<file path="src/rtl/asmd_interpolator.sv">
// Linear-interpolating up-sampler: emits L = 2^LOG2_L samples per loaded word.
// ASMD: three-state controller driving an accumulator datapath.
module asmd_interpolator #(
  parameter int LOG2_L = 2,
  parameter int W      = 16
) (
  input  logic              clk,
  input  logic              rst,
  input  logic [W-1:0]      Din,
  input  logic              Ld,
  input  logic              En,
  output logic [W-1:0]      Dout,
  output logic              Valid,
  output logic              Ready,
  output logic [LOG2_L-1:0] Phase
);

  localparam int L  = 1 << LOG2_L;
  localparam int AW = W + LOG2_L + 2;
  localparam logic [LOG2_L-1:0] K_PEN  = LOG2_L'(L - 2);
  localparam logic [LOG2_L-1:0] K_LAST = LOG2_L'(L - 1);

  typedef enum logic [1:0] {
    S_IDLE,
    S_RUN,
    S_LAST
  } state_t;

  state_t state, state_nxt;

  logic [W-1:0]      prev, cur;
  logic [W:0]        diff;
  logic [AW-1:0]     acc;
  logic [AW-1:0]     acc_sum;
  logic [AW-1:0]     acc_init;
  logic [LOG2_L-1:0] k;
  logic              load, step, fin;

  assign acc_sum  = acc + {{(AW-W-1){diff[W]}}, diff};
  assign acc_init = {{(AW-W-LOG2_L){prev[W-1]}}, prev, {LOG2_L{1'b0}}};

  always_ff @(posedge clk or negedge rst) begin
    if (!rst) state <= S_IDLE;
    else      state <= state_nxt;
  end

  // S_LAST owns the final output of a group so the endpoint is exact.
  always_comb begin
    state_nxt = state;
    load      = 1'b0;
    step      = 1'b0;
    fin       = 1'b0;
    Ready     = (state == S_IDLE);
    case (state)
      S_IDLE: begin
        if (Ld) begin
          load      = 1'b1;
          state_nxt = S_RUN;
        end
      end
      S_RUN: begin
        if (En) begin
          step = 1'b1;
          if (k == K_PEN) state_nxt = S_LAST;
        end
      end
      S_LAST: begin
        if (En) begin
          fin       = 1'b1;
          state_nxt = S_IDLE;
        end
      end
      default: state_nxt = S_IDLE;
    endcase
  end

  always_ff @(posedge clk or negedge rst) begin
    if (!rst) begin
      prev  <= '0;
      cur   <= '0;
      diff  <= '0;
      acc   <= '0;
      k     <= '0;
      Dout  <= '0;
      Valid <= 1'b0;
      Phase <= '0;
    end else begin
      Valid <= step | fin;
      if (load) begin
        cur  <= Din;
        diff <= {Din[W-1], Din} - {prev[W-1], prev};
        acc  <= acc_init;
        k    <= '0;
      end
      if (step) begin
        acc   <= acc_sum;
        Dout  <= acc_sum[W+LOG2_L-1:LOG2_L];
        Phase <= k;
        k     <= k + LOG2_L'(1);
      end
      if (fin) begin
        Dout  <= cur;
        Phase <= K_LAST;
        prev  <= cur;
      end
    end
  end

endmodule
</file>
<file path="config.mk">
export PLATFORM = asap7
export DESIGN_NAME = asmd_interpolator
export DESIGN_NICKNAME = d
export VERILOG_FILES = /design/src/rtl/asmd_interpolator.sv
export SDC_FILE = /design/constraint.sdc
export NUM_CORES = 1
export LEC_CHECK = 0
export BUFFER_PORTS_ARGS = -buffer_cell BUFx3_ASAP7_75t_R
export CAP_MARGIN = 20
export CELL_PAD_IN_SITES_DETAIL_PLACEMENT = 0
export CELL_PAD_IN_SITES_GLOBAL_PLACEMENT = 1
export CORE_ASPECT_RATIO = 1.4
export CORE_MARGIN = 1
export CORE_UTILIZATION = 54
export CORNER = TC
export CTS_CLUSTER_SIZE = 25
export DETAILED_ROUTE_END_ITERATION = 10
export GPL_TIMING_DRIVEN = 0
export PLACE_DENSITY = 0.86
export SLEW_MARGIN = 25
export SYNTH_ARGS = -nofsm -noshare
export SYNTH_HDL_FRONTEND = slang
export SYNTH_SLANG_ARGS = --single-unit
</file>
<file path="constraint.sdc">
# times in ps, capacitances in fF
create_clock -name clk -period 1085 [get_ports clk]
set_clock_uncertainty 5 [all_clocks]
set_input_delay 162.75 -clock clk [delete_from_list [all_inputs] [get_ports clk]]
set_output_delay 162.75 -clock clk [all_outputs]
set_load 0.5 [all_outputs]
</file>
# == Word level (Yosys, flattened, before mapping) ==
# Index checks and enable logic that the tools add are counted.
# word_totals
register_bits,92
wordCells,42
out_inout_bits,20
input_bits,20
# op_classes
n_eq_ne,7
bitwise_logic,1
n_addsub,3
mux,18
reduce_logical,4
# ops
operator,count
20-bit 2-to-1 mux,2
16-bit 2-to-1 mux,2
20-bit adder,1
16-bit by 16-bit subtractor with 17-bit output,1
2-bit 2-to-1 mux,8
2-bit != test (second input constant),4
2-bit one-hot mux with 3 select lines,1
1-bit 2-to-1 mux,5
2-bit equality test (second input constant),2
4-bit AND reduction,1
2-bit nonzero test,2
2-bit by 1-bit adder with 2-bit output (second input constant),1
2-bit by 1-bit equality test with 1-bit output (second input constant),1
2-bit zero test,1
1-bit bitwise OR,1

# == Depth between registers and ports, before layout ==
# Gate-level depths: netlist of run 1.
# depth
ltp_word,4
ltp_mapped,11
depth_no_buf,10

# == Worst setup path before layout of run 1 ==
# OpenSTA, ideal clock, no wires.
# synth_path
path_type,input to register
from,input port Din[2]
to,register diff[15]
t_required_ps,1060.4
path_buffers,1
arrival_ps,455.7
stages,11
path_slack_ps,604.7
setup_time_ps,19.6
path_cell_list,BUFx3 AOI211x1 AOI211x1 AO32x1 AO21x1 AO221x1 AO221x1 AOI22x1 FAx1 AND2x2 AO21x1
# synth_via
elab_chain_len,1
# synth_lines
element,line,source
from (decl),9,"input logic [W-1:0] Din,"
16-bit by 16-bit subtractor with 17-bit output,91,"diff <= {Din[W-1], Din} - {prev[W-1], prev};"
to (signal assigned),91,
to (decl),32,logic [W:0] diff;
# No other way between the ends.
# A chain may end at the register's enable or synchronous reset.

# == Worst setup path after layout of run 1 ==
# layout_path
from,input port Din[0]
to,register diff[15]
# Same word-level chain as after synthesis.

==> impl.org, run 1 <==
** Global routing
- Total routing usage reported by global routing :: 0.104
- Entering global routing, the biggest net connects between 90 and 100 pins.
- Global routing finished with a remaining overflow of 0.
- Via count of the first global-routing pass :: 5,532
- The first global-routing pass estimated 2.83 mm of wire.

** Drt
- The detail route stage leaves a number of antenna-violating nets equal to 0.
- M4 Routed Length :: 110 um
- Via count of the routed design :: 5,845
- The first routing iteration left 103 violations.
- Wires add up to between 1.5 and 2 mm.
- M2 Routed Length :: 654 um
- Length of routed M3 wiring :: 1.00 mm
- Vias per std cell :: roughly 6.9
- After detailed routing, the number of remaining DRC violations is 0.
- Wire length per cell after detailed routing :: between 2 and 2.5 um
- Routed signal wires occupy layers up through M5.
- The first TritonRoute pass finished after 4 iterations.

** Timing
- Static timing analysis puts the maximum clock frequency at 2170 MHz.
- In this run the tightest slew margin relative to its limit is 0.760.
- Number of hold violations in the final report :: 0
- Unrepaired setup endpoints after global routing :: false
- For the pin with the worst max-slew slack, the measured transition is 76.8 ps.
- Final Cycle Share :: 0.425
- Final count of negative-setup-slack endpoints :: 0
- For the finished layout, the period the worst path requires is 461 ps.
- Max Transition Viols Final :: 0
- For the final routed database, the setup TNS stands at 0 ps.

** Clocking
- After clock tree synthesis, the flow added hold-fix buffers numbering 0.
- In this run the clock root is driven by a BUFx4.
- Clock edge transition at the registers on the reported setup and hold paths :: around 29 ps
- Clock sinks :: 90
- TritonCTS built the clock tree.
- The H-tree was split into 3 levels.
- Worst-case clock buffer depth :: 2
- In this run, CTS created clock tree buffers numbering 9.
- Latest clock arrival within the worst-skew pair :: about 67 ps
- Total of cells resized after clock tree synthesis :: 0
- In this run the post-CTS setup repair buffer count came out at 0.

** Die
- Placeable Area :: 159 um^2
- 40 I/O pins were placed.
- Initial standard-cell utilization of the core :: 0.549
- DIE HEIGHT :: about 17 um
- Row generation in the floorplan step produced 55 rows.
- The die covers 217 um^2.
- DIE WIDTH :: 12.7 um

** Yosys
- After technology mapping, the gate count stands at between 500 and 600.
- Of the total synthesized cell area, the portion taken by full adders, half adders and majority gates is 0.0477.
- Proportion of synthesized chip area in sequential cells :: 0.392
- Register bit count reported by yosys :: 90
- Of the total synthesized cell area, the portion taken by AND, OR, NAND and NOR gates is 0.166.
- Of the total synthesized cell area, the portion taken by XOR and XNOR cells is 0.113.
- Primary flip-flop cell chosen by synthesis mapping :: DFFASRHQNx1
- After synthesis, the largest family of logic cells by area is compound AO/OA/AOI/OAI gates.
- For this run, the number of Yosys warnings is 1.
- Fraction of registers with async set/reset :: 1.00
- The synthesized-area fraction occupied by ao, oa, aoi and oai cells was 0.230.
- Count of different cell masters after synthesis :: 43
- The average instance in the mapped netlist occupies 0.147 um^2.
- Mapped cell area :: ~87 um^2

** Placed design
- Placed Instance Area :: 97.5 um^2
- Routability-driven placement finished with a final weighted congestion of 0.576.
- Port-buffer cells :: 37
- Detailed placement finished with a half-perimeter wire length of 1.35 mm.

** Worst hold path
- The min-delay analysis places its worst path in the category reg -> reg.
- Worst Hold Path Cells :: 1

** Setup path
- Data required time of the critical path :: 1126 ps
- Category of the critical setup timing path :: in -> reg
- Crit. End Element :: flop
- Element type at the critical path start :: input port
- Largest fanout on the critical path :: 4
- Data arrival at the endpoint of the critical path :: 503 ps
- FF-to-FF path depth :: 10

** Final layout
- Of the cells placed in the final design, the portion with a size suffix greater than 1 is 0.392.
- Synth-to-layout area growth :: 14.8%
- Summing all flip-flop and latch instances after layout gives 34.1 um^2.
- For this run, the post-layout net count is 753.
- After filler insertion, the fill cell instance count of the layout stands at about 860.
- The top cell types in the final layout, fill and taps aside, are DFFASRHQNx1 (90), TIEHIx1 (90), AO21x1 (62).
- In the final layout, the multi-input gates occupy 48.6 um^2.
- Final std cell area, no fill :: 100 um^2
- The number of antenna diodes in the final layout is 0.

** Power and ir drop
- Dividing total power by cell area gives a power density of 7570 nW/um^2.
- Leakage power total :: just under 70 nW
- Maximum ir drop on the vdd rail :: 2930 uV

** Run status
- The run finished with clean final reports.

** Job
- Max-cap violations in this run came to 0.
per-layer routing:
| metal | GRT usage | vias to the layer above |
|---|---|---|
| M7 | 0 | - |
| M6 | 0 | 0 |
| M5 | 0.0212 | 0 |
| M4 | 0.0161 | 34 |
| M3 | 0.240 | 234 |
| M2 | 0.223 | 3384 |
| M1 | - | 2193 |
through the flow:
| step | cells | hold WS (ps) | util | total power [mW] | worst slack (ps) |
|---|---|---|---|---|---|
| detailed placement | 827 | 59.3 | 0.614 | 0.694 | 558 |
| global route | 845 | 59.9 | 0.630 | 0.785 | 618 |
| floorplan | 680 | 56.2 | - | 0.625 | 605 |
| global placement | 827 | 58.6 | 0.614 | 0.691 | 557 |
| finish | 845 | 57.8 | 0.630 | 0.757 | 624 |
| CTS | 843 | 58.2 | 0.626 | 0.757 | 625 |
cells in the mapped netlist (all sizes together), types with 4 or more instances:
| cell | instances | share of area |
|---|---|---|
| DFFASRHQN | 90 | 0.39 |
| AO21 | 65 | 0.066 |
| AND2 | 44 | 0.045 |
| NAND2 | 41 | 0.041 |
| INV | 40 | 0.020 |
| BUF | 34 | 0.031 |
| XOR2 | 33 | 0.061 |
| OA21 | 31 | 0.036 |
| XNOR2 | 28 | 0.052 |
| MAJ | 27 | 0.041 |
| NOR2 | 26 | 0.026 |
| OAI22 | 20 | 0.033 |
| OR2 | 20 | 0.020 |
| AOI21 | 16 | 0.021 |
| AND3 | 11 | 0.011 |
| AOI22 | 9 | 0.015 |
| OR3 | 8 | 0.0080 |
| AOI211 | 5 | 0.010 |
| OA211 | 5 | 0.0067 |
| AND4 | 4 | 0.0047 |
| AO221 | 4 | 0.0069 |
| AO32 | 4 | 0.0054 |
worst max-delay path, stage by stage:
cell	delay, ps
BUFx3	18
AOI211x1	17
AOI211x1	33
AO32x1	42
AO21x1	31
AO221x1	46
AO221x1	40
AOI22x1	22
FAx1	49
AND2x2	24
AO21x1	15
final timing paths:
kind / startpoint / end / slack, ps
min in group asynchronous: rst / prev[11] / 94
max in group asynchronous: rst / k[0] / 904
worst min register to register: Phase[1] / Phase[1] / 58
worst max-delay path: Din[0] / diff[15] / 624
worst max register to register: prev[0] / diff[15] / 650
worst min-delay path: Phase[1] / Phase[1] / 58
flip-flops by register name, indices dropped and copies added (netlist names):
name and cells:
Valid 1, Dout 16, cur 16, prev 16
acc 18, state 2, Phase 2, diff 17
k 2
cell families (layout without fill, tap and decap cells):
kind of cell | after synthesis | after routing
flip-flops | 90 | 90
other | 1 | 90
XOR/XNOR | 61 | 61
AND/OR/NAND/NOR | 161 | 161
AO/OA/AOI/OAI | 174 | 174
adder cells (fa/ha/maj) | 30 | 30
buffers and inverters | 74 | 129
cell type report:
type | count | share of cell area
multi-input combinational | 426 | 0.485
sequential | 90 | 0.341
tie | 90 | 0.0394
timing repair buffer | 39 | 0.0389
tap | 110 | 0.0321
buffer | 34 | 0.0268
inverter | 40 | 0.0175
clock buffer | 12 | 0.0153
clock inverter | 4 | 0.00364
where the power goes:
part / total [mW] / switching (mW) / internal (mW)
Sequential: 0.226 / 0.0570 / 0.169
Combinational: 0.468 / 0.207 / 0.260
Clock: 0.0638 / 0.0354 / 0.0284
Total: 0.757 / 0.300 / 0.458
No activity file was read; power rests on OpenSTA's default activity.
==> run 2: changes to the inputs <==
- CORE_UTILIZATION: 54 -> 51
- PLACE_DENSITY: 0.86 -> 0.82
- clock period: 1085 -> 460 ps (I/O delays scaled with it)
==> impl.org, run 2 (same netlist as run 1, synthesis figures left out) <==
** Final layout
- Area used by multi-input combinational logic :: 48.6 um^2 (unchanged)
- Synth-to-layout area growth :: 15.0%
- The number of flip-flops in the largest register was 18 (unchanged).
- Share of post-route cells with drive strength above 1 :: 0.391 (-0.000829)
- Final std cell area, no fill :: 100 um^2 (+0.22%)
- Number of nets in the layout :: 754 (+0.13%)
- The flip-flop and latch area came to 34.1 um^2 (unchanged).
- The count of antenna diodes in the layout is 0 (unchanged).
- Post-route core utilization :: 0.602 (-0.0281)
- Final-layout fill cell count :: 893 (+3.4%)
- Register ranked first by flip-flop count :: acc
- Leading cell types in the layout, fill and taps excluded :: DFFASRHQNx1 (90), TIEHIx1 (90), AO21x1 (62)
- Registers with the highest flip-flop counts :: acc (18), diff (17)

** Drt
- Number of DRC violations after detailed routing :: 0 (unchanged)
- The detailed-router iteration count before antenna repair was 3 (-1).
- Final WL :: 1.88 mm (+4.2%)
- Vias per std cell :: 7.07 (+2.2%)
- Post-detailed-route count of antenna-violating nets :: 0 (unchanged)
- Via count of the routed design :: 5,978 (+2.3%)
- Violation count after the first detailed-routing iteration :: 106 (+2.9%)
- Wire length per cell after detailed routing :: 2.22 um (+4.0%)

** Setup path
- The arrival time reported for the critical path endpoint came to 486 ps (-17 ps).
- STA classifies the critical path endpoint as a flop.
- The maximum fanout count along the critical path was 4 (unchanged).
- Category of the critical setup timing path :: reg -> reg
- Element type at the critical path start :: flop
- The required time of the critical path was 504 ps (-623 ps).

** Die
- DIE WIDTH :: 13.0 um (+2.4%)
- Placeable Area :: 167 um^2 (+4.9%)
- Initial standard-cell utilization of the core :: 0.523 (-0.0257)
- The boundary pin count is 40 (unchanged).
- The die footprint was 228 um^2 (+5.1%).
- Row Count :: 56 (+1.8%)
- The height of the die came to 17.5 um (+2.6%).

** Clocking
- The number of clock buffers inserted by TritonCTS came to 9 (unchanged).
- H-Tree Level Count :: 3 (unchanged)
- Setup bufs post-CTS :: 0 (unchanged)
- The clock latency at the later pin of the worst-skew pair was 67 ps (about the same).
- The count of instances resized after the clock tree is built was 0 (unchanged).
- The clock tree buffer depth came to 2 (unchanged).
- The clock slew at the register clock pins of the worst setup and hold paths is 27 ps (-2 ps).
- Clock sinks :: 90 (unchanged)
- CTS Root Buffer Type :: BUFx4
- Clock tree from TritonCTS :: done
- Hold-fix buffers at CTS :: 0 (unchanged)

** Placed design
- Total half-perimeter wirelength after legalization and detailed placement :: 1.39 mm (+3.0%)
- Port-buffer cells :: 37 (unchanged)
- Routability congestion estimate :: 0.571 (-0.92%)
- The standard cell area after detailed placement was 97.6 um^2 (about the same).

** Power and ir drop
- The total power per unit cell area came to 17,800 nW/um^2 (+140%).
- Maximum ir drop on the vdd rail :: 6870 uV (+130%)
- Power Total :: 1.79 mW (+140%)
- The leakage power of the design came to 68.3 nW (+0.43%).

** Timing
- The setup violation total in the final timing report came to 0 (unchanged).
- The final hold violation count was 0 (unchanged).
- The slew at the pin with the worst max-slew slack came to 77.3 ps (+0.538 ps).
- Headroom to the max-slew limit :: 0.758 (-0.00168)
- Hold slack :: 9.65 ps (-48.1 ps)
- For the finished layout, the period the worst path requires is 442 ps.
- Static timing analysis puts the maximum clock frequency at around 2300 MHz.
- Final Cycle Share :: 0.961
- Unrepaired setup endpoints after global routing :: false
- Max Transition Viols Final :: 0 (unchanged)
- The setup TNS was 0 ps (unchanged).

** Global routing
- Global-route wire length before repair :: 2.93 mm (+3.6%)
- Total congestion overflow :: 0 (unchanged)
- The pin count of the biggest net entering global routing was 91 (unchanged).
- The via count of the first global-routing pass is 5,669 (+2.5%).
- Total routing usage reported by global routing :: 0.104 (about the same)

** Worst hold path
- The tightest min-delay check is of the in -> async type.

** Run status
- Outcome :: completed

** Job
- Max-cap violations :: 0 (unchanged)
-- run 2: cell count changes in the layout (fill, tap and decap cells not counted), sizes merged --
cell	change
INV	-3
BUF	+2
-- run 2: final timing paths --
path | start | endpoint | slack [ps] | cells after the start
worst max-delay path | prev[0] | diff[15] | 18 | 10
worst min-delay path | rst | Dout[11] | 10 | 2
worst max register to register | prev[0] | diff[15] | 18 | 10
worst min register to register | Phase[1] | Phase[1] | 58 | 1
max in group asynchronous | rst | diff[1] | 373 | 3
min in group clk | Din[7] | cur[7] | 17 | 2
-- run 2: layout make-up --
cell class | count | area share
plain buffers | 34 | 0.0268
clock buffers | 13 | 0.0167
clock inverters | 1 | 0.000727
inverters | 40 | 0.0175
multi-input cells | 426 | 0.484
flip-flops and latches | 90 | 0.340
well taps | 112 | 0.0326
tie cells | 90 | 0.0393
repair buffers | 40 | 0.0419
-- run 2: critical path, cell delays in order, from the launching register on --
cell and delay, ps:
DFFASRHQNx1 82, AOI211x1 27, AOI211x1 35, AO32x1 43, AO21x1 31, AO221x1 47, AO221x1 41, AOI22x1 21
FAx1 50, AND2x2 24, AO21x1 15
-- run 2: per-layer routing --
metal | up-vias | wire (um) | track usage
M2 | 3471 | 680 | 0.224
M4 | 37 | 116 | 0.0183
M6 | 0 | 0 | 0
M7 | - | 0 | 0
M3 | 278 | 1030 | 0.232
M1 | 2192 | - | -
M5 | 0 | 44 | 0.0285
-- run 2: where the power goes --
part	total, mW	leakage [nW]	switching (mW)	internal (mW)
combinational	1.11	49.9	0.492	0.615
clock	0.145	2.24	0.0761	0.0688
sequential	0.533	16.2	0.135	0.398
-- run 2: stage by stage --
step,instances,setup slack (ps)
finish,846,17.9
global route,846,6.23
CTS,843,22.6
detailed placement,829,23.0
global placement,829,24.1
floorplan,680,73.5
==> run 3: changes to the inputs <==
- BUFFER_PORTS_ARGS: -buffer_cell BUFx3_ASAP7_75t_R -> -buffer_cell BUFx2_ASAP7_75t_R
- CORE_ASPECT_RATIO: 1.4 -> 1.1
- GPL_ROUTABILITY_DRIVEN: unset -> 0
==> impl.org, run 3 (same netlist as run 1, synthesis figures left out) <==
** Run status
- Outcome :: completed

** Final layout
- Non-filler instance count after layout :: 836 (-1.2%)
- The final net count came to 754 (unchanged).
- Total inserted antenna cells :: 0 (unchanged)
- Register ranked first by flip-flop count :: acc
- Compared with the post-synthesis result, the final layout area differs by 14.0%.
- The largest registers in the layout are acc (18), diff (17).
- Leading cell types in the layout, fill and taps excluded :: DFFASRHQNx1 (90), TIEHIx1 (90), BUFx2 (67)
- The number of flip-flops in the largest register is 18 (unchanged).
- Share of post-route cells with drive strength above 1 :: 0.393 (+0.00165)
- Final std cell area, no fill :: 99.4 um^2 (-0.89%)
- The number of fillers in the final layout is 905 (+1.3%).
- Sequential cell area :: 34.1 um^2 (unchanged)
- The multi-input logic area was 48.6 um^2 (unchanged).

** Setup path
- Largest fanout on the critical path :: 4 (unchanged)
- FF-to-FF path depth :: 10 (unchanged)
- The required time of the critical path was 504 ps (about the same).
- Crit. End Element :: flop
- The register-to-register path setup slack was 28 ps (+11 ps).
- Data arrival at the endpoint of the critical path :: 476 ps (-10 ps)
- The worst setup path is of the reg -> reg kind.
- Critical register-to-register path startpoint :: prev[0]
- Reg-to-reg endpoint :: diff[15]
- The worst setup path is launched from a flop.

** Drt
- The via count came to 6,026 (+0.80%).
- Number of iterations in the first detailed-routing pass :: 4 (+1)
- The remaining antenna violation count after routing came to 0 (unchanged).
- The aggregate routed wire length was 1.88 mm (unchanged).
- Violation count after the first detailed-routing iteration :: 137 (+29%)
- Wire length per cell after detailed routing :: 2.24 um (+1.2%)
- The final routed DRC violation total came to 0 (unchanged).
- Vias per std cell :: 7.21 (+2.0%)

** Timing
- Final period demand of the worst path :: 432 ps (-10.5 ps)
- Final Cycle Share :: 0.938 (-0.0228)
- Transition time at the pin with the least slew margin :: 78.9 ps (+1.59 ps)
- Setup repair after global routing left no endpoint under its margin.
- The relative max-transition margin was 0.753 (-0.00497).
- Number of hold violations in the final report :: 0 (unchanged)
- Final count of negative-setup-slack endpoints :: 0 (unchanged)
- The setup TNS came to 0 ps (unchanged).
- The maximum operating frequency is 2320 MHz (+2.4%).
- The worst hold margin is 12.8 ps (+3.15 ps).
- Max Transition Viols Final :: 0 (unchanged)

** Clocking
- The clock slew at the register clock pins of the worst setup and hold paths was 27 ps (about the same).
- H-Tree Level Count :: 3 (unchanged)
- Total of cells resized after clock tree synthesis :: 0 (unchanged)
- Clock sinks :: 90 (unchanged)
- The count of buffers added by post-CTS timing repair for setup came to 0 (unchanged).
- CTS placed an instance of BUFx4 at the clock tree root.
- Clock tree from TritonCTS :: done
- Worst-case clock buffer depth :: 2 (unchanged)
- The cts-stage hold buffer count was 1 (+1).
- Latest clock arrival within the worst-skew pair :: 67 ps (about the same)
- Total clock buffers created by CTS :: 9 (unchanged)

** Global routing
- The first-pass GRT wire length was 2.91 mm (-0.89%).
- The combined global-route utilization of all metal layers is 0.103 (-0.000582).
- Total congestion overflow :: 0 (unchanged)
- The via count of the first global-routing pass is 5,491 (-3.1%).
- Maximum number of pins on one net before global-route repair :: 41 (-55%)

** Die
- The area of the core region was 168 um^2 (+0.67%).
- The die footprint was 227 um^2 (-0.30%).
- DIE HEIGHT :: 15.7 um (-10%)
- DIE WIDTH :: 14.5 um (+11%)
- The boundary pin count came to 40 (unchanged).
- Row Count :: 50 (-11%)
- Initial standard-cell utilization of the core :: 0.520 (-0.00346)

** Placed design
- Placed Instance Area :: 97.4 um^2 (-0.12%)
- The cell total after placement was 819 (-1.2%).
- Total half-perimeter wirelength after legalization and detailed placement :: 1.37 mm (-1.0%)
- Port-buffer cells :: 37 (unchanged)

** Power and ir drop
- The total chip power was 1.77 mW (-0.66%).
- The maximum VDD drop was 4250 uV (-38%).
- Total power per unit cell area :: 17,900 nW/um^2 (+0.23%)
- Leakage power total :: 66.9 nW (-2.0%)

** Worst hold path
- Class of the tightest hold or removal check :: in -> async

** Job
- Max-cap violations :: 0 (unchanged)
==> run 3: critical path, cell delays in order, from the launching register on <==
cell	delay (ps)
DFFASRHQNx1	80
AOI211x1	25
AOI211x1	34
AO32x1	42
AO21x1	31
AO221x1	46
AO221x1	39
AOI22x1	21
FAx1	46
AND2x2	26
AO21x1	16
==> run 3: metrics by stage <==
stage	setup slack (ps)	utilization
6_report	28.4	0.593
5_1_grt	16.2	0.593
4_1_cts	32.0	0.593
3_5_place_dp	25.8	0.581
3_3_place_gp	25.8	0.576
2_1_floorplan	73.5	-
==> run 3: where the power goes <==
part           switching [mW]  internal (mW)
clock network          0.0801         0.0675
logic                   0.489          0.605
registers               0.134          0.398
total                   0.704           1.07
==> run 3: layer usage <==
layer  GRT usage  vias up  routed length (um)
M1             -     2195                   -
M2         0.245     3495                 729
M3         0.212      298                 947
M4        0.0164       38                 148
M5        0.0291        0                  49
M6             0        0                   0
M7             0        -                   0
==> run 3: layout make-up <==
cell class / instances / area share
clock inverters: 2 / 0.00205
clock buffers: 14 / 0.0166
repair buffers: 40 / 0.0358
flip-flops and latches: 90 / 0.343
plain buffers: 34 / 0.0270
well taps: 100 / 0.0293
inverters: 40 / 0.0176
tie cells: 90 / 0.0396
multi-input cells: 426 / 0.489
==> run 3: worst max path at each step <==
stage | from | endpoint | slack (ps) | cells past startpoint
after floorplan | Din[2] | diff[15] | 73 | 11
after global placement | Din[0] | diff[15] | 26 | 11
after CTS | prev[0] | diff[15] | 32 | 10
after global routing | prev[0] | diff[15] | 16 | 10
after detailed placement | Din[0] | diff[15] | 26 | 11
final | prev[0] | diff[15] | 28 | 10
